The PDK used here is ASAP7 with modified .lib files: the timing, capacitance and power values were changed, while the .lef, .gds and wire RC files are unchanged. All results below are for the modified .lib, and differ from what the original PDK gives.

**config.mk**
```make
export PLATFORM = asap7
export DESIGN_NAME = inst_fetch_unit
export DESIGN_NICKNAME = d
export VERILOG_FILES = /design/src/rtl/inst_fetch_unit_pkg.sv /design/src/rtl/fetch_skid_buf.sv /design/src/rtl/inst_fetch_unit.sv
export SDC_FILE = /design/constraint.sdc
export NUM_CORES = 1
export LEC_CHECK = 0
export BUFFER_PORTS_ARGS = -buffer_cell BUFx2_ASAP7_75t_R
export CORE_UTILIZATION = 57
export CORNER = TC
export CTS_CLUSTER_DIAMETER = 20
export CTS_CLUSTER_SIZE = 14
export DETAILED_ROUTE_END_ITERATION = 8
export MAX_ROUTING_LAYER = M5
export PLACE_DENSITY_LB_ADDON = 0.2
export SYNTH_ARGS = -nofsm -noshare
export SYNTH_HDL_FRONTEND = slang
export SYNTH_SLANG_ARGS = --single-unit
export TC_NLDM_LIB_FILES = /design/modified/asap7sc7p5t_AO_RVT_TT_nldm_211120.lib /design/modified/asap7sc7p5t_INVBUF_RVT_TT_nldm_220122.lib /design/modified/asap7sc7p5t_OA_RVT_TT_nldm_211120.lib /design/modified/asap7sc7p5t_SIMPLE_RVT_TT_nldm_211120.lib /design/modified/asap7sc7p5t_SEQ_RVT_TT_nldm_220123.lib
```
**constraint.sdc**
```tcl
# times in ps, capacitances in fF
create_clock -name clk -period 615 [get_ports clk]
set_input_delay 153.75 -clock clk [delete_from_list [all_inputs] [get_ports clk]]
set_output_delay 153.75 -clock clk [all_outputs]
set_load 1 [all_outputs]
```
**src/rtl/inst_fetch_unit_pkg.sv**
```systemverilog
// inst_fetch_unit_pkg: shared widths, reset defaults and the buffered fetch entry type.
package inst_fetch_unit_pkg;
    localparam int INST_W = 32;
    localparam int PC_W = 32;
    localparam logic [INST_W-1:0] INST_NOP = 32'h0;
    localparam logic [PC_W-1:0] DEF_RESET_PC = 32'h0000_0000;
    typedef struct packed {
        logic [PC_W-1:0] pc;
        logic [INST_W-1:0] inst;
    } fetch_entry_t;
endpackage

```
**src/rtl/fetch_skid_buf.sv**
```systemverilog
// fetch_skid_buf: 2-entry in-order {pc,inst} FIFO with push, pop and flush; head is entry 0.
module fetch_skid_buf
    import inst_fetch_unit_pkg::*;
(
    input  logic         clk,
    input  logic         rst_n,
    input  logic         push,
    input  logic         pop,
    input  logic         flush,
    input  fetch_entry_t din,
    output fetch_entry_t head,
    output logic [1:0]   cnt
);
    fetch_entry_t mem [2];
    logic [1:0] wr_idx;
    assign wr_idx = cnt - 2'(pop);
    assign head = mem[0];
    // a push landing on slot 0 in the same cycle as a pop overrides the shift
    always_ff @(posedge clk) begin
        if (!rst_n || flush) cnt <= '0;
        else cnt <= cnt - 2'(pop) + 2'(push);
        if (pop) mem[0] <= mem[1];
        if (push) mem[wr_idx[0]] <= din;
    end
endmodule

```
**src/rtl/inst_fetch_unit.sv**
```systemverilog
// inst_fetch_unit: PC, ROM issue, inflight tracking, bypass/skid output and optional perf counters.
// Counters are built only when FETCH_PERF_EN is defined; otherwise the perf ports read 0.
module inst_fetch_unit
    import inst_fetch_unit_pkg::*;
#(
    parameter int ADDR_W = 8,
    parameter logic [PC_W-1:0] RESET_PC = DEF_RESET_PC
) (
    input  logic              clk,
    input  logic              rst_n,
    output logic [ADDR_W-1:0] rom_addr_o,
    input  logic [INST_W-1:0] rom_data_i,
    input  logic              redirect_i,
    input  logic [PC_W-1:0]   redirect_pc_i,
    output logic              if_valid_o,
    input  logic              id_ready_i,
    output logic [PC_W-1:0]   if_pc_o,
    output logic [INST_W-1:0] if_inst_o,
    output logic [31:0]       perf_fetch_o,
    output logic [31:0]       perf_stall_o
);
    logic [PC_W-1:0] pc, inflight_pc, redirect_base;
    logic inflight, has_buf, transfer, pop, push, issue;
    logic [1:0] cnt;
    fetch_entry_t head;
    assign redirect_base = redirect_pc_i & ~32'h3;
    assign has_buf = cnt != 2'd0;
    assign if_valid_o = (has_buf | inflight) & ~redirect_i;
    assign if_pc_o = has_buf ? head.pc : inflight ? inflight_pc : '0;
    assign if_inst_o = has_buf ? head.inst : inflight ? rom_data_i : INST_NOP;
    assign transfer = if_valid_o & id_ready_i;
    assign pop = transfer & has_buf;
    // returning word goes to the tail unless consumed directly through the bypass
    assign push = inflight & ~redirect_i & ~(transfer & ~has_buf);
    assign issue = redirect_i | (({1'b0, cnt} - 3'(pop) + 3'(inflight)) < 3'd2);
    assign rom_addr_o = !rst_n ? RESET_PC[ADDR_W+1:2] :
                        redirect_i ? redirect_base[ADDR_W+1:2] : pc[ADDR_W+1:2];
    fetch_skid_buf u_buf (
        .clk   (clk),
        .rst_n (rst_n),
        .push  (push),
        .pop   (pop),
        .flush (redirect_i),
        .din   ('{pc: inflight_pc, inst: rom_data_i}),
        .head  (head),
        .cnt   (cnt)
    );
    always_ff @(posedge clk) begin
        if (!rst_n) begin
            pc <= RESET_PC;
            inflight <= 1'b0;
            inflight_pc <= '0;
        end else if (redirect_i) begin
            pc <= redirect_base + 32'd4;
            inflight <= 1'b1;
            inflight_pc <= redirect_base;
        end else begin
            inflight <= issue;
            if (issue) begin
                pc <= pc + 32'd4;
                inflight_pc <= pc;
            end
        end
    end
`ifdef FETCH_PERF_EN
    logic [31:0] fetch_cnt, stall_cnt;
    always_ff @(posedge clk) begin
        if (!rst_n) begin
            fetch_cnt <= '0;
            stall_cnt <= '0;
        end else begin
            fetch_cnt <= fetch_cnt + 32'(transfer);
            stall_cnt <= stall_cnt + 32'(if_valid_o & ~id_ready_i);
        end
    end
    assign perf_fetch_o = fetch_cnt;
    assign perf_stall_o = stall_cnt;
`else
    assign perf_fetch_o = '0;
    assign perf_stall_o = '0;
`endif
endmodule

```
**asap7_excerpts/config.mk**
```make
# Some lines of asap7/config.mk
# The design's config.mk overrides what is set with ?=.
export DONT_USE_CELLS          = *x1p*_ASAP7* *xp*_ASAP7*
export DONT_USE_CELLS          += SDF* ICG*
export PLACE_DENSITY ?= 0.60
export MIN_ROUTING_LAYER       ?= M2
export MIN_CLK_ROUTING_LAYER   ?= M4
export MAX_ROUTING_LAYER       ?= M7
```
**asap7_excerpts/tech.lef**
```lef
# Some lines of asap7/lef/asap7_tech_1x_201209.lef
LAYER M1
  TYPE ROUTING ;
  DIRECTION VERTICAL ;
  PITCH 0.036 ;
  WIDTH 0.018 ;
END M1
LAYER M2
  TYPE ROUTING ;
  DIRECTION HORIZONTAL ;
  WIDTH 0.018 ;
  PITCH 0.045 0.036 ;
END M2
LAYER M3
  TYPE ROUTING ;
  DIRECTION VERTICAL ;
  PITCH 0.036 ;
  WIDTH 0.018 ;
END M3
LAYER M4
  TYPE ROUTING ;
  DIRECTION HORIZONTAL ;
  PITCH 0.048 ;
  WIDTH 0.024 ;
END M4
LAYER M5
  TYPE ROUTING ;
  DIRECTION VERTICAL ;
  PITCH 0.048 ;
  WIDTH 0.024 ;
END M5
LAYER M6
  TYPE ROUTING ;
  DIRECTION HORIZONTAL ;
  PITCH 0.064 ;
  WIDTH 0.032 ;
END M6
LAYER M7
  TYPE ROUTING ;
  DIRECTION VERTICAL ;
  PITCH 0.064 ;
  WIDTH 0.032 ;
  TYPE ROUTING ;
  DIRECTION VERTICAL ;
END M7
# Some lines of asap7/lef/asap7sc7p5t_28_R_1x_220121a.lef
SITE asap7sc7p5t
  CLASS CORE ;
  SIZE 0.054 BY 0.270 ;
END asap7sc7p5t
```
**asap7_excerpts/setRC.tcl**
```tcl
# Some lines of asap7/setRC.tcl
# kohm/um and fF/um, for estimates until the routed wires are extracted.
set_layer_rc -layer M2 -resistance 4.62311E-02 -capacitance 1.84542E-01
set_layer_rc -layer M3 -resistance 3.63251E-02 -capacitance 1.53955E-01
set_layer_rc -layer M4 -resistance 2.03083E-02 -capacitance 1.89434E-01
set_layer_rc -layer M5 -resistance 1.93005E-02 -capacitance 1.71593E-01
set_layer_rc -layer M6 -resistance 1.18619E-02 -capacitance 1.76146E-01
set_layer_rc -layer M7 -resistance 1.25311E-02 -capacitance 1.47030E-01
set_wire_rc -signal -resistance 3.23151E-02 -capacitance 1.73323E-01
set_wire_rc -clock -resistance 5.13971E-02 -capacitance 1.44549E-01
```
**asap7_excerpts/modified/cells.lib**
```liberty
/* modified .lib (not the original values) */
/* An excerpt, not the whole library; the values are the modified ones that the flow read. Cells:
   for some kinds of gate, the type with the most instances after synthesis of run 1. Some cells of
   the worst setup path after synthesis of run 1 are included. Some of that path's arcs have their
   delay table, with only the index points near the path's slews and loads. Further tables are
   examples, with their first few index points only. All files have the units and conditions of the
   first. Everything else is left out. */
/* /design/modified/asap7sc7p5t_AO_RVT_TT_nldm_211120.lib (modified) */
library (asap7sc7p5t_AO_RVT_TT_nldm_211120) {
  delay_model : table_lookup;
  capacitive_load_unit (1,ff);
  leakage_power_unit : "1pW";
  time_unit : "1ps";
  voltage_unit : "1V";
  input_threshold_pct_fall : 50;
  input_threshold_pct_rise : 50;
  nom_voltage : 0.7;
  output_threshold_pct_fall : 50;
  output_threshold_pct_rise : 50;
  slew_lower_threshold_pct_fall : 10;
  slew_lower_threshold_pct_rise : 10;
  slew_upper_threshold_pct_fall : 90;
  slew_upper_threshold_pct_rise : 90;
  lu_table_template (delay_template_7x7_x1) {
    variable_1 : input_net_transition;
    variable_2 : total_output_net_capacitance;
  }
  power_lut_template (power_template_7x7_x1) {
    variable_1 : input_transition_time;
    variable_2 : total_output_net_capacitance;
  }
  cell (AO21x1_ASAP7_75t_R) {
    area : 0.08748;
    leakage_power () {
      value : 118.906;
    }
    pin (Y) {
      direction : output;
      function : "(A1 * A2) + (B)";
      timing () {
        related_pin : "A1";
        timing_sense : positive_unate;
        timing_type : combinational;
        cell_fall (delay_template_7x7_x1) {
          index_1 ("40, 80");
          index_2 ("1.44, 2.88");
          values ( \
            "48.918, 56.8264", \
            "60.223, 68.2625" \
          );
        }
      }
      internal_power () {
        related_pin : "B";
        when : "(!A1 * !A2)";
        rise_power (power_template_7x7_x1) {
          index_1 ("5, 10, 20");
          index_2 ("0.72, 1.44, 2.88");
          values ( \
            "0.148576, 0.154535, 0.159414", \
            "0.142461, 0.148083, 0.153142", \
            "0.136469, 0.141208, 0.147591" \
          );
        }
      }
    }
    pin (A1) {
      direction : input;
      capacitance : 0.567145;
    }
    pin (A2) {
      direction : input;
      capacitance : 0.58142;
    }
    pin (B) {
      direction : input;
      capacitance : 0.582152;
    }
  }
}
/* /design/modified/asap7sc7p5t_INVBUF_RVT_TT_nldm_220122.lib (modified) */
library (asap7sc7p5t_INVBUF_RVT_TT_nldm_211120) {
  lu_table_template (delay_template_7x7_x1) {
    variable_1 : input_net_transition;
    variable_2 : total_output_net_capacitance;
  }
  cell (BUFx2_ASAP7_75t_R) {
    area : 0.0729;
    leakage_power () {
      value : 135.062;
    }
    pin (Y) {
      direction : output;
      function : "A";
      timing () {
        related_pin : "A";
        timing_sense : positive_unate;
        timing_type : combinational;
        cell_fall (delay_template_7x7_x1) {
          index_1 ("20, 40");
          index_2 ("5.76, 11.52, 23.04");
          values ( \
            "48.0233, 62.6943, 90.9846", \
            "58.0585, 72.6351, 100.8" \
          );
        }
      }
    }
    pin (A) {
      direction : input;
      capacitance : 0.774705;
    }
  }
  cell (BUFx3_ASAP7_75t_R) {
    area : 0.08748;
    pin (Y) {
      direction : output;
      function : "A";
      timing () {
        related_pin : "A";
        timing_sense : positive_unate;
        timing_type : combinational;
        cell_fall (delay_template_7x7_x1) {
          index_1 ("20, 40");
          index_2 ("2.88, 5.76, 11.52");
          values ( \
            "36.3546, 41.9592, 51.7142", \
            "45.8364, 51.6269, 61.673" \
          );
        }
      }
    }
    pin (A) {
      direction : input;
      capacitance : 0.912905;
    }
  }
  cell (INVx1_ASAP7_75t_R) {
    area : 0.04374;
    leakage_power () {
      value : 34.788;
    }
    pin (Y) {
      direction : output;
      function : "!A";
      timing () {
        related_pin : "A";
        timing_sense : negative_unate;
        timing_type : combinational;
        cell_rise (delay_template_7x7_x1) {
          index_1 ("5, 10");
          index_2 ("0.72, 1.44, 2.88");
          values ( \
            "7.73601, 11.0222, 17.4446", \
            "9.74328, 13.0098, 19.3904" \
          );
        }
      }
    }
    pin (A) {
      direction : input;
      capacitance : 0.675722;
    }
  }
}
/* /design/modified/asap7sc7p5t_OA_RVT_TT_nldm_211120.lib (modified) */
library (asap7sc7p5t_OA_RVT_TT_nldm_211120) {
  lu_table_template (delay_template_7x7_x1) {
    variable_1 : input_net_transition;
    variable_2 : total_output_net_capacitance;
  }
  cell (OA211x2_ASAP7_75t_R) {
    area : 0.11664;
    leakage_power () {
      value : 106.159;
    }
    pin (Y) {
      direction : output;
      function : "(A1 * B * C) + (A2 * B * C)";
      timing () {
        related_pin : "A1";
        timing_sense : positive_unate;
        timing_type : combinational;
        cell_rise (delay_template_7x7_x1) {
          index_1 ("5, 10, 20");
          index_2 ("1.44, 2.88, 5.76");
          values ( \
            "27.0912, 31.4026, 38.601", \
            "28.5422, 32.859, 40.0488", \
            "31.7295, 36.0307, 43.1993" \
          );
        }
      }
    }
    pin (A1) {
      direction : input;
      capacitance : 0.624758;
    }
    pin (A2) {
      direction : input;
      capacitance : 0.661642;
    }
    pin (B) {
      direction : input;
      capacitance : 0.504079;
    }
    pin (C) {
      direction : input;
      capacitance : 0.517701;
    }
  }
}
/* /design/modified/asap7sc7p5t_SIMPLE_RVT_TT_nldm_211120.lib (modified) */
library (asap7sc7p5t_SIMPLE_RVT_TT_nldm_211120) {
  lu_table_template (delay_template_7x7_x1) {
    variable_1 : input_net_transition;
    variable_2 : total_output_net_capacitance;
  }
  power_lut_template (power_template_7x7_x1) {
    variable_1 : input_transition_time;
    variable_2 : total_output_net_capacitance;
  }
  cell (AND2x2_ASAP7_75t_R) {
    area : 0.08748;
    leakage_power () {
      value : 97.3609;
    }
    pin (Y) {
      direction : output;
      function : "(A * B)";
      timing () {
        related_pin : "B";
        timing_sense : positive_unate;
        timing_type : combinational;
        cell_fall (delay_template_7x7_x1) {
          index_1 ("10, 20, 40");
          index_2 ("1.44, 2.88");
          values ( \
            "21.7328, 25", \
            "25.5911, 28.8371", \
            "32.3742, 35.7329" \
          );
        }
      }
    }
    pin (A) {
      direction : input;
      capacitance : 0.560658;
    }
    pin (B) {
      direction : input;
      capacitance : 0.610534;
    }
  }
  cell (NAND2x1_ASAP7_75t_R) {
    area : 0.08748;
    leakage_power () {
      value : 61.1278;
    }
    pin (Y) {
      direction : output;
      function : "(!A) + (!B)";
      timing () {
        related_pin : "A";
        timing_sense : negative_unate;
        timing_type : combinational;
        cell_rise (delay_template_7x7_x1) {
          index_1 ("5, 10, 20");
          index_2 ("0.72, 1.44");
          values ( \
            "12.3487, 15.8761", \
            "14.3901, 18.0333", \
            "18.7433, 22.3179" \
          );
        }
      }
      internal_power () {
        related_pin : "B";
        rise_power (power_template_7x7_x1) {
          index_1 ("5, 10, 20");
          index_2 ("0.72, 1.44, 2.88");
          values ( \
            "0.151238, 0.157254, 0.162127", \
            "0.145288, 0.150002, 0.155454", \
            "0.139402, 0.142989, 0.148422" \
          );
        }
      }
    }
    pin (A) {
      direction : input;
      capacitance : 1.20802;
    }
    pin (B) {
      direction : input;
      capacitance : 1.2082;
    }
  }
  cell (NOR2x1_ASAP7_75t_R) {
    area : 0.08748;
    leakage_power () {
      value : 54.9821;
    }
    pin (Y) {
      direction : output;
      function : "(!A * !B)";
      timing () {
        related_pin : "A";
        timing_sense : negative_unate;
        timing_type : combinational;
        cell_rise (delay_template_7x7_x1) {
          index_1 ("5, 10, 20");
          index_2 ("0.72, 1.44, 2.88");
          values ( \
            "9.49606, 12.3667, 18.0219", \
            "11.0345, 13.9278, 19.6124", \
            "13.4771, 16.6966, 22.4117" \
          );
        }
      }
    }
    pin (A) {
      direction : input;
      capacitance : 1.19162;
    }
    pin (B) {
      direction : input;
      capacitance : 1.21044;
    }
  }
  cell (OR3x1_ASAP7_75t_R) {
    area : 0.08748;
    leakage_power () {
      value : 73.102;
    }
    pin (Y) {
      direction : output;
      function : "(A) + (B) + (C)";
      timing () {
        related_pin : "A";
        timing_sense : positive_unate;
        timing_type : combinational;
        cell_rise (delay_template_7x7_x1) {
          index_1 ("5, 10, 20");
          index_2 ("0.72, 1.44, 2.88");
          values ( \
            "12.6395, 15.5467, 21.0717", \
            "14.2314, 17.1332, 22.6668", \
            "16.9626, 19.8714, 25.4112" \
          );
        }
      }
    }
    pin (A) {
      direction : input;
      capacitance : 0.745301;
    }
    pin (B) {
      direction : input;
      capacitance : 0.696858;
    }
    pin (C) {
      direction : input;
      capacitance : 0.697218;
    }
  }
  cell (TIELOx1_ASAP7_75t_R) {
    area : 0.04374;
    leakage_power () {
      value : 1.1258;
    }
    pin (L) {
      direction : output;
      function : "0";
    }
  }
  cell (XNOR2x2_ASAP7_75t_R) {
    area : 0.16038;
    leakage_power () {
      value : 186.864;
    }
    pin (Y) {
      direction : output;
      function : "(A * B) + (!A * !B)";
      timing () {
        related_pin : "A";
        timing_sense : positive_unate;
        timing_type : combinational;
        when : "B";
        cell_rise (delay_template_7x7_x1) {
          index_1 ("5, 10, 20");
          index_2 ("1.44, 2.88, 5.76");
          values ( \
            "19.6628, 22.9812, 28.6799", \
            "20.6995, 24.0175, 29.7173", \
            "22.7182, 26.0251, 31.7038" \
          );
        }
      }
    }
    pin (A) {
      direction : input;
      capacitance : 1.06992;
    }
    pin (B) {
      direction : input;
      capacitance : 1.03438;
    }
  }
}
/* /design/modified/asap7sc7p5t_SEQ_RVT_TT_nldm_220123.lib (modified) */
library (asap7sc7p5t_SEQ_RVT_TT_nldm_220123) {
  lu_table_template (delay_template_7x7) {
    variable_1 : input_net_transition;
    variable_2 : total_output_net_capacitance;
  }
  power_lut_template (passive_power_template_7x1) {
    variable_1 : input_transition_time;
  }
  cell (DFFHQNx1_ASAP7_75t_R) {
    area : 0.2916;
    leakage_power () {
      value : 220.548;
    }
    pin (QN) {
      direction : output;
      function : "IQN";
      timing () {
        related_pin : "CLK";
        timing_sense : non_unate;
        timing_type : rising_edge;
        cell_rise (delay_template_7x7) {
          index_1 ("5, 10, 20");
          index_2 ("0.72, 1.44");
          values ( \
            "52.043, 57.4519", \
            "53.9585, 59.3736", \
            "57.5753, 62.9918" \
          );
        }
      }
    }
    pin (CLK) {
      direction : input;
      capacitance : 0.602915;
      internal_power () {
        when : "(!D * !QN)";
        fall_power (passive_power_template_7x1) {
          index_1 ("5, 10, 20");
          values ( \
            "0.826325, 0.821383, 0.812889" \
          );
        }
      }
    }
    pin (D) {
      direction : input;
      capacitance : 0.709704;
    }
    ff (IQN,IQNN) {
      clocked_on : "CLK";
      next_state : "!D";
    }
  }
}
```
(results with the modified .lib)
The excerpt's cells in the synthesized netlist of run 1
Cells by type: DFFHQNx1 (count 187, area 54.529 um^2); INVx1 (count 151, area 6.605 um^2); AO21x1 (count 142, area 12.422 um^2); BUFx2 (count 135, area 9.842 um^2); NAND2x1 (count 128, area 11.197 um^2); OR3x1 (count 92, area 8.048 um^2); OA211x2 (count 90, area 10.498 um^2); AND2x2 (count 60, area 5.249 um^2); NOR2x1 (count 21, area 1.837 um^2); BUFx3 (count 17, area 1.487 um^2); XNOR2x2 (count 11, area 1.764 um^2); TIELOx1 (count 1, area 0.044 um^2); types not in the excerpt (25) (count 243, area 28.548 um^2); all cells (count 1278, area 152.069 um^2).

Worst setup path after synthesis of run 1, arc by arc
OpenSTA, ideal clock, no wires.

Path type: input to output. Arrival at the input port: 153.8 ps.

Arc by arc: BUFx6f (arc A->Y, transitions fall->fall, input slew 0.0 ps, fanout 9, load 12.41 fF, arc delay 30.8 ps); BUFx6f (arc A->Y, transitions fall->fall, input slew 28.1 ps, fanout 10, load 9.38 fF, arc delay 42.6 ps); BUFx3 (arc A->Y, transitions fall->fall, input slew 23.6 ps, fanout 10, load 7.99 fF, arc delay 47.5 ps); BUFx2 (arc A->Y, transitions fall->fall, input slew 33.7 ps, fanout 10, load 8.24 fF, arc delay 61.2 ps); AO21x1 (arc A1->Y, transitions fall->fall, input slew 48.1 ps, fanout 3, load 2.26 fF, arc delay 55.7 ps); AND2x2 (arc B->Y, transitions fall->fall, input slew 30.4 ps, fanout 1, load 1.00 fF, arc delay 28.1 ps).

Arrival time: 419.7 ps. Data required time: 461.2 ps. Setup slack: 41.6 ps.

(results with the modified .lib)
==> results of run 1 <==
-- sequential cells by signal (all words and copies together), names as in the netlist --
signal / cells
u_buf.mem: 124
inflight_pc: 30
pc: 30
u_buf.cnt: 2
inflight: 1
-- final timing paths --
| path | slack [ps] | end | startpoint |
|---|---|---|---|
| worst min-delay path | 34 | u_buf.mem[0][1] | rom_data_i[1] |
| worst min register to register | 61 | pc[30] | pc[30] |
| worst max register to register | 148 | pc[31] | u_buf.cnt[1] |
| worst max-delay path | 13 | rom_addr_o[3] | redirect_i |
-- worst register-to-register path: cells and delay by family, from the launching register on --
family          cells  stage delay, ps
compound gates      3             133
simple gates        3             151
flops               1              90
buf+inv             1              72
-- placed cells by master, fill, tap and decap left out, types with 2 or more instances in the layout --
cell type                 count
OAI22x1_ASAP7_75t_R           7
AND3x1_ASAP7_75t_R           19
BUFx4_ASAP7_75t_R             2
CKINVDCx5p33_ASAP7_75t_R      3
AO32x1_ASAP7_75t_R            9
OR5x1_ASAP7_75t_R             4
BUFx2_ASAP7_75t_R           135
NOR2x1_ASAP7_75t_R           21
AOI21x1_ASAP7_75t_R           6
DFFHQNx1_ASAP7_75t_R        184
AO221x1_ASAP7_75t_R           2
BUFx10_ASAP7_75t_R           17
NAND3x1_ASAP7_75t_R          11
AND4x1_ASAP7_75t_R            9
OA21x2_ASAP7_75t_R           55
AOI211x1_ASAP7_75t_R          5
AO22x1_ASAP7_75t_R            3
CKINVDCx8_ASAP7_75t_R         2
INVx1_ASAP7_75t_R           151
AND5x1_ASAP7_75t_R            2
OR2x2_ASAP7_75t_R            10
OR3x1_ASAP7_75t_R            92
NOR3x1_ASAP7_75t_R            4
NAND2x1_ASAP7_75t_R         127
BUFx6f_ASAP7_75t_R           12
TIELOx1_ASAP7_75t_R          66
OAI21x1_ASAP7_75t_R          74
DFFHQNx2_ASAP7_75t_R          3
OA211x2_ASAP7_75t_R          90
CKINVDCx6p67_ASAP7_75t_R      2
INVx4_ASAP7_75t_R             4
XNOR2x2_ASAP7_75t_R          11
OR4x1_ASAP7_75t_R             8
AND2x2_ASAP7_75t_R           59
BUFx3_ASAP7_75t_R            18
AO21x1_ASAP7_75t_R          141
-- power groups by stage --
stage                     combinational [mW]  sequential (mW)  clock (mW)
after floorplan                        0.228            0.735           0
after global placement                 0.254            0.738           0
after global routing                   0.271            0.719       0.337
after CTS                              0.259            0.716       0.327
after detailed placement               0.256            0.739           0
final                                  0.258            0.715       0.324
-- timing repair --
item                                    4_1_cts  5_1_grt
resized for setup                            11        2
hold endpoints to repair                      0        0
gates cloned                                  1        0
endpoints found under the setup margin       62       51
setup buffers                                 1        0
-- kinds of logic after synthesis --
logic type             Yosys count  synth area share, %
AO/OA/AOI/OAI                  397                27.79
XOR/XNOR                        12                1.266
buffers and inverters          312                12.79
flip-flops                     187                35.86
other                            1              0.02876
AND/OR/NAND/NOR                369                22.26
-- layer usage --
layer / wire (um) / vias up
M1: - / 4356
M2: 1217 / 5802
M6: 0 / 0
M7: 0 / -
M3: 1502 / 618
M5: 81 / 0
M4: 252 / 123
-- per-stage QoR --
stage	utilization, %	hold slack (ps)	worst slack (ps)	setup TNS, ps
after detailed placement	60.34	60.75	11.22	0
after global placement	60.34	60.43	12.43	0
after CTS	63.00	30.82	1.641	0
after floorplan	-	59.12	41.59	0
final	63.02	33.51	12.66	0
after global routing	63.02	26.08	-2.042	-5.714
-- final cells by class --
type | instances | area [um^2] | share of cell area, %
Multi-Input combinational cell | 778 | 78.18 | 47.11
Sequential cell | 187 | 54.57 | 32.89
Timing Repair Buffer | 168 | 13.73 | 8.276
Inverter | 151 | 6.619 | 3.989
Clock buffer | 18 | 3.543 | 2.135
Tap cell | 120 | 3.499 | 2.109
Clock inverter | 14 | 2.916 | 1.757
Tie cell | 66 | 2.887 | 1.740
==> run metrics, run 1 <==
number of buffer cells added on primary ports 136; largest cells by area after synthesis DFFHQNx1_ASAP7_75t_R (36%), AO21x1_ASAP7_75t_R (8.2%), NAND2x1_ASAP7_75t_R (7.4%); startpoint type of the worst setup path primary input; highest net fanout along the worst path 34; Worst Skew 11.52 ps; cell with the most instances after synthesis DFFHQNx1_ASAP7_75t_R; Layout area overhead 9.128%; total grt overflow 0; Internal Dissipation 0.9488 mW; full die area 336.1 um^2; DR iter-0 viols 319; Top delay family on crit path buffers and inverters; M3 layer usage reported by global route 22.04%; CTS clock-pin slew for the worst setup and hold paths 35 ps; detailed-route via count 10,900; GR Util M4 2.412%; delay contributed by the slowest stage of the critical path 86 ps; number of standard cells after synthesis 1,278; CTS H-tree depth 4; gp weighted congestion 0.5720; Clock power frac 25.0%; Vert. Die Dim 18.33 um; share of final-layout standard cells stronger than drive strength 1 31.55%; Std-Cell Core Area 263.3 um^2; post-route standard cell area excluding fillers 166.0 um^2; count of buffer and inverter cells on the critical path 3; status finished clean; Seq/Total Area, Yosys 35.86%; clk buf depth 2; top cells by instance count after synthesis DFFHQNx1_ASAP7_75t_R (187), INVx1_ASAP7_75t_R (151), AO21x1_ASAP7_75t_R (142); Clk Latency, worst-skew pair 160 ps; HPWL after detailed placement 2.079 mm; CTS root buf BUFx4_ASAP7_75t_R; busiest grt layer M2; share of the synthesized area in the top cell type 35.86%; final number of max-transition violations 0; series of cell instances along the critical path BUFx4, BUFx3, NOR2x1, AO21x1, AND2x2, BUFx2; max-cap check violation count 0; number of global-route vias before repair 10,110; power spent charging and discharging nets 0.3493 mW; path class of the lowest-slack min-delay path primary input to register; path length in cells of the critical path 6; category of the worst setup path capture point primary output; Synth area leader DFFHQNx1_ASAP7_75t_R; ratio of routed vias to standard cells 7.256; drt drc 0; count of hold-fix buffers inserted at cts 0; Slowest-stage cell, CP BUFx4_ASAP7_75t_R; reported leakage power 120.6 nW; clock tree from TritonCTS done; aggregate global-route resource usage 14.08%; Top-Level Pins 205; count of warnings emitted by yosys 1; placement-stage cell area 158.9 um^2; RSZ-0062 raised after global routing yes; final setup fails 0; number of stages on the worst hold path 2; fillcell total 1,479; effective utilization at floorplan 57.75%; Max VDD drop 3.087 mV; post-synthesis instance area 152.1 um^2; worst slew margin relative to its limit 30.09%; routing usage on M2 26.02%; arrival time of the worst setup path 449 ps; maximum frequency from static timing analysis 1660 MHz; post-route clock period utilization 97.94%; maximum number of pins on one net before global-route repair 63; non-filler cells in the finished layout 1,502; power density over the cells 7823 mW/mm^2; sequential share of power 55.1%; number of hold violations in the final report 0; FF+latch count, synth 187; detail-routed net length per standard cell 2.033 um; sum of internal, switching and leakage power 1.298 mW; post-route antenna net violation count 0; final wirelength 3.053 mm; flip-flop cell with the highest count after synthesis DFFHQNx1_ASAP7_75t_R; number of optimization iterations in the first detailed-route pass 4; ys async rst share 0%; fraction of power spent switching nets 26.90%; Final nets 1,437; placed cells 1,468; slew of the pin with the lowest slew margin 223.7 ps; Post-Synthesis Mean Instance Area 0.1190 um^2; number of CTS-inserted buffers 17; unique cell type count in the Yosys netlist 37; wire length of the first global-routing pass 4.855 mm; count of cells along the worst register-to-register path 7; Antenna Cells 0; total number of clock tree sinks 187; fraction of power consumed by combinational cells 19.9%; Setup Crit Path Kind primary input to primary output; required time worst endpoint 461 ps; final critical-path required period 602.3 ps; number of core rows 60; die width 18.33 um
Power figures use the tool's default switching activity.
==> run 2: changes to the inputs <==
Settings changed: CORE_UTILIZATION 57 to 48.
(results with the modified .lib)
==> run metrics, run 2 (synthesis results as in run 1) <==
Slowest-stage cell, CP DFFHQNx2_ASAP7_75t_R; full die area 392.0 um^2; final wirelength 3.104 mm; Reg with most FFs u_buf.mem; arrival time of the worst setup path 447 ps; path class of the lowest-slack min-delay path primary input to register; DR iter-0 viols 245; max-cap check violation count 0; share of final-layout standard cells stronger than drive strength 1 31.28%; hold slack 36.59 ps; post-route standard cell area excluding fillers 165.4 um^2; die width 19.80 um; number of global-route vias before repair 9,992; Top-Level Pins 205; aggregate global-route resource usage 12.47%; CTS H-tree depth 4; detail-routed net length per standard cell 2.058 um; Top delay family on crit path buffers and inverters; Largest register FFs 124; reported leakage power 122.4 nW; final worst-path setup slack 14.37 ps; clk buf depth 2; Final nets 1,433; ratio of routed vias to standard cells 7.210; Clock power frac 25.6%; placement-stage cell area 159.4 um^2; leading cell type in the layout, fill and taps excluded DFFHQNx1_ASAP7_75t_R; power density over the cells 7921 mW/mm^2; detailed-route via count 10,870; Regs by FF count u_buf.mem x124, inflight_pc x30, pc x30; number of buffer cells added on primary ports 136; gp weighted congestion 0.5565; post-route clock period utilization 97.66%; fin util 53.05%; internal reg-to-reg setup slack 159 ps; count of hold-fix buffers inserted at cts 0; Clk Latency, worst-skew pair 160 ps; Setup Crit Path Kind register to primary output; worst slew margin relative to its limit 32.47%; count of buffer and inverter cells on the critical path 2; fraction of power spent switching nets 25.51%; sequential share of power 54.7%; wire length of the first global-routing pass 4.884 mm; Max VDD drop 2.840 mV; category of the worst setup path capture point primary output; number of CTS-inserted buffers 17; RSZ-0062 raised after global routing no; HPWL after detailed placement 2.121 mm; delay contributed by the slowest stage of the critical path 94 ps; worst r2r src u_buf.cnt[1]; CTS root buf BUFx4_ASAP7_75t_R; final number of max-transition violations 0; post-route antenna net violation count 0; final setup TNS 0 ps; placed cells 1,474; maximum frequency from static timing analysis 1665 MHz; FF-to-FF End pc[27]; Internal Dissipation 0.9759 mW; total number of clock tree sinks 187; clock tree from TritonCTS done; maximum number of pins on one net before global-route repair 69; startpoint type of the worst setup path register; number of optimization iterations in the first detailed-route pass 4; power spent charging and discharging nets 0.3342 mW; count of cells along the worst register-to-register path 7; non-filler cells in the finished layout 1,508; final setup fails 0; critical path capture point if_inst_o[14]; launch point of the worst path u_buf.cnt[1]; number of core rows 65; status finished clean; leading cell types in the layout, fill and taps excluded DFFHQNx1_ASAP7_75t_R (184), INVx1_ASAP7_75t_R (152), AO21x1_ASAP7_75t_R (141); Vert. Die Dim 19.80 um; highest net fanout along the worst path 26; Worst Skew 12.17 ps; total grt overflow 0; series of cell instances along the critical path AND2x4, BUFx10, OAI21x1, BUFx2; final critical-path required period 600.6 ps; required time worst endpoint 461 ps; slew of the pin with the lowest slew margin 216.1 ps; number of hold violations in the final report 0; Layout area overhead 8.773%; effective utilization at floorplan 48.77%; drt drc 0; sum of internal, switching and leakage power 1.310 mW; Std-Cell Core Area 311.8 um^2; Antenna Cells 0; placement-stage worst setup slack 24.29 ps; path length in cells of the critical path 4; fraction of power consumed by combinational cells 19.7%; CTS clock-pin slew for the worst setup and hold paths 31 ps
[run 2: final cells by class]
cell class	count	area, um^2
Clock buffer	23	4.505
Sequential cell	187	54.59
Clock inverter	9	0.8165
Tap cell	130	3.791
Inverter	151	6.619
Timing Repair Buffer	164	14.03
Fill cell	1709	146.4
Multi-Input combinational cell	778	78.18
Tie cell	66	2.887
[run 2: how the worst min path moves through the flow]
stage	end	depth (start not counted)	slack (ps)	from
final	u_buf.mem[0][1]	2	37	rom_data_i[1]
after global routing	u_buf.mem[0][1]	2	28	rom_data_i[1]
after CTS	u_buf.mem[0][24]	2	31	rom_data_i[24]
after detailed placement	pc[30]	1	61	pc[30]
after global placement	pc[30]	1	60	pc[30]
after floorplan	pc[30]	1	59	pc[30]
[run 2: per-layer routing]
layer / global-route usage (%) / wire length (um) / vias to the layer above / part of all wire [%]
M1: - / - / 4348 / -
M2: 23.85 / 1314 / 5798 / 42
M3: 18.28 / 1430 / 588 / 46
M4: 2.180 / 247 / 139 / 8.0
M5: 2.434 / 112 / 0 / 3.6
M6: - / 0 / 0 / 0
M7: - / 0 / - / 0
[run 2: power by group through the flow]
stage	clock, mW	combinational (mW)	sequential (mW)
after floorplan	0	0.228	0.735
after global placement	0	0.255	0.739
after detailed placement	0	0.256	0.740
after CTS	0.339	0.258	0.717
after global routing	0.351	0.271	0.720
final	0.336	0.258	0.716
[run 2: timing repair]
action,in CTS,in global routing
setup buffers,0,2
setup endpoints to repair,62,62
endpoints found under the hold margin,0,0
gates resized for setup,14,3
==> run 3: changes to the inputs <==
==> constraint.sdc (replaced) <==
# times in ps, capacitances in fF
create_clock -name clk -period 615 [get_ports clk]
set_input_delay 123 -clock clk [delete_from_list [all_inputs] [get_ports clk]]
set_output_delay 123 -clock clk [all_outputs]
set_load 1 [all_outputs]
(results with the modified .lib)
==> run metrics, run 3 (synthesis results as in run 1) <==
number of optimization iterations in the first detailed-route pass 4; leading cell type in the layout, fill and taps excluded DFFHQNx1_ASAP7_75t_R; final number of max-transition violations 0; detail-routed net length per standard cell 2.063 um; total grt overflow 0; final critical-path required period 592.7 ps; drt drc 0; maximum number of pins on one net before global-route repair 64; Layout area overhead 9.770%; category of the worst setup path capture point primary output; series of cell instances along the critical path AND2x2, BUFx10, AOI21x1, BUFx2; post-route antenna net violation count 0; startpoint type of the worst setup path register; number of CTS-inserted buffers 17; number of global-route vias before repair 9,951; max-cap check violation count 0; path class of the lowest-slack min-delay path primary input to register; final wirelength 3.160 mm; clk buf depth 2; hold slack 6.442 ps; aggregate global-route resource usage 12.57%; Setup Crit Path Kind register to primary output; CTS clock-pin slew for the worst setup and hold paths 32 ps; CTS H-tree depth 4; CTS root buf BUFx4_ASAP7_75t_R; worst slew margin relative to its limit 31.61%; final setup fails 0; arrival time of the worst setup path 470 ps; final setup TNS 0 ps; HPWL after detailed placement 2.126 mm; Vert. Die Dim 19.80 um; number of stages on the worst hold path 2; total number of clock tree sinks 187; internal reg-to-reg setup slack 76 ps; full die area 392.0 um^2; number of hold violations in the final report 0; Top-Level Pins 205; gp weighted congestion 0.5629; reported leakage power 121.5 nW; effective utilization at floorplan 48.77%; Worst Skew 12.17 ps; Largest register FFs 124; count of cells along the worst register-to-register path 8; post-route clock period utilization 96.37%; RSZ-0062 raised after global routing no; ratio of routed vias to standard cells 7.151; highest net fanout along the worst path 63; Reg with most FFs u_buf.mem; number of buffer cells added on primary ports 136; power density over the cells 7842 mW/mm^2; Final nets 1,457; Antenna Cells 0; fillcell total 1,739; count of buffer and inverter cells on the critical path 2; status finished clean; slew of the pin with the lowest slew margin 218.8 ps; path length in cells of the critical path 4; Regs by FF count u_buf.mem x124, inflight_pc x30, pc x30; share of final-layout standard cells stronger than drive strength 1 32.38%; DR iter-0 viols 242; Std-Cell Core Area 311.8 um^2; Max VDD drop 2.698 mV; detailed-route via count 10,960; clock tree from TritonCTS done; Top delay family on crit path buffers and inverters; Clk Latency, worst-skew pair 160 ps; delay contributed by the slowest stage of the critical path 97 ps; Slowest-stage cell, CP DFFHQNx2_ASAP7_75t_R; maximum frequency from static timing analysis 1687 MHz; number of core rows 65; required time worst endpoint 492 ps; leading cell types in the layout, fill and taps excluded DFFHQNx1_ASAP7_75t_R (185), BUFx2_ASAP7_75t_R (157), INVx1_ASAP7_75t_R (151); wire length of the first global-routing pass 4.925 mm; die width 19.80 um
[run 3: final cells by class]
class | instances | area, um^2 | area share (%)
Clock buffer | 21 | 4.126 | 2.472
Clock inverter | 11 | 1.764 | 1.057
Inverter | 151 | 6.619 | 3.965
Multi-Input combinational cell | 778 | 78.06 | 46.76
Sequential cell | 187 | 54.57 | 32.69
Tap cell | 130 | 3.791 | 2.271
Tie cell | 66 | 2.887 | 1.729
Timing Repair Buffer | 188 | 15.10 | 9.049
[run 3: where the power goes]
| part | internal (mW) | total (mW) | switching, mW |
|---|---|---|---|
| clock | 0.159 | 0.333 | 0.174 |
| combinational | 0.141 | 0.260 | 0.118 |
| sequential | 0.667 | 0.716 | 0.0491 |
[run 3: final timing paths]
path | startpoint | end
min reg2reg | pc[30] | pc[30]
max | u_buf.cnt[0] | if_valid_o
max reg2reg | inflight | pc[27]
min | rom_data_i[15] | u_buf.mem[0][15]
[run 3: repair_timing]
item,CTS,global route
setup endpoints to repair,63,63
setup buffers,0,1
hold buffers,0,22
pin swaps,0,0
endpoints found under the hold margin,0,22
resized for setup,10,3
[run 3: metrics by stage]
step | power, mW | worst slack [ps] | utilization (%) | area (um^2) | instances
floorplan | 0.9630 | 103.1 | - | 154.9 | 1343
global placement | 0.9930 | 48.99 | 50.99 | 159.0 | 1477
detailed placement | 0.9950 | 46.52 | 50.99 | 159.0 | 1477
CTS | 1.311 | 1.051 | 52.95 | 165.1 | 1509
global route | 1.341 | 1.442 | 53.54 | 166.9 | 1532
finish | 1.309 | 22.34 | 53.54 | 166.9 | 1532
[run 3: layer usage]
metal / wire length (um) / track usage [%] / vias up
M1: - / - / 4396
M2: 1327 / 23.99 / 5845
M3: 1491 / 18.66 / 590
M4: 233 / 2.059 / 125
M5: 108 / 2.318 / 0
M6: 0 / - / 0
M7: 0 / - / -
[run 3: worst register-to-register path, delay by kind of cell, from the launching register on]
family                 cells  stage delay (ps)
buffers and inverters      2              126
AOI/OAI and AO/OA          6              284
DFF                        1              112
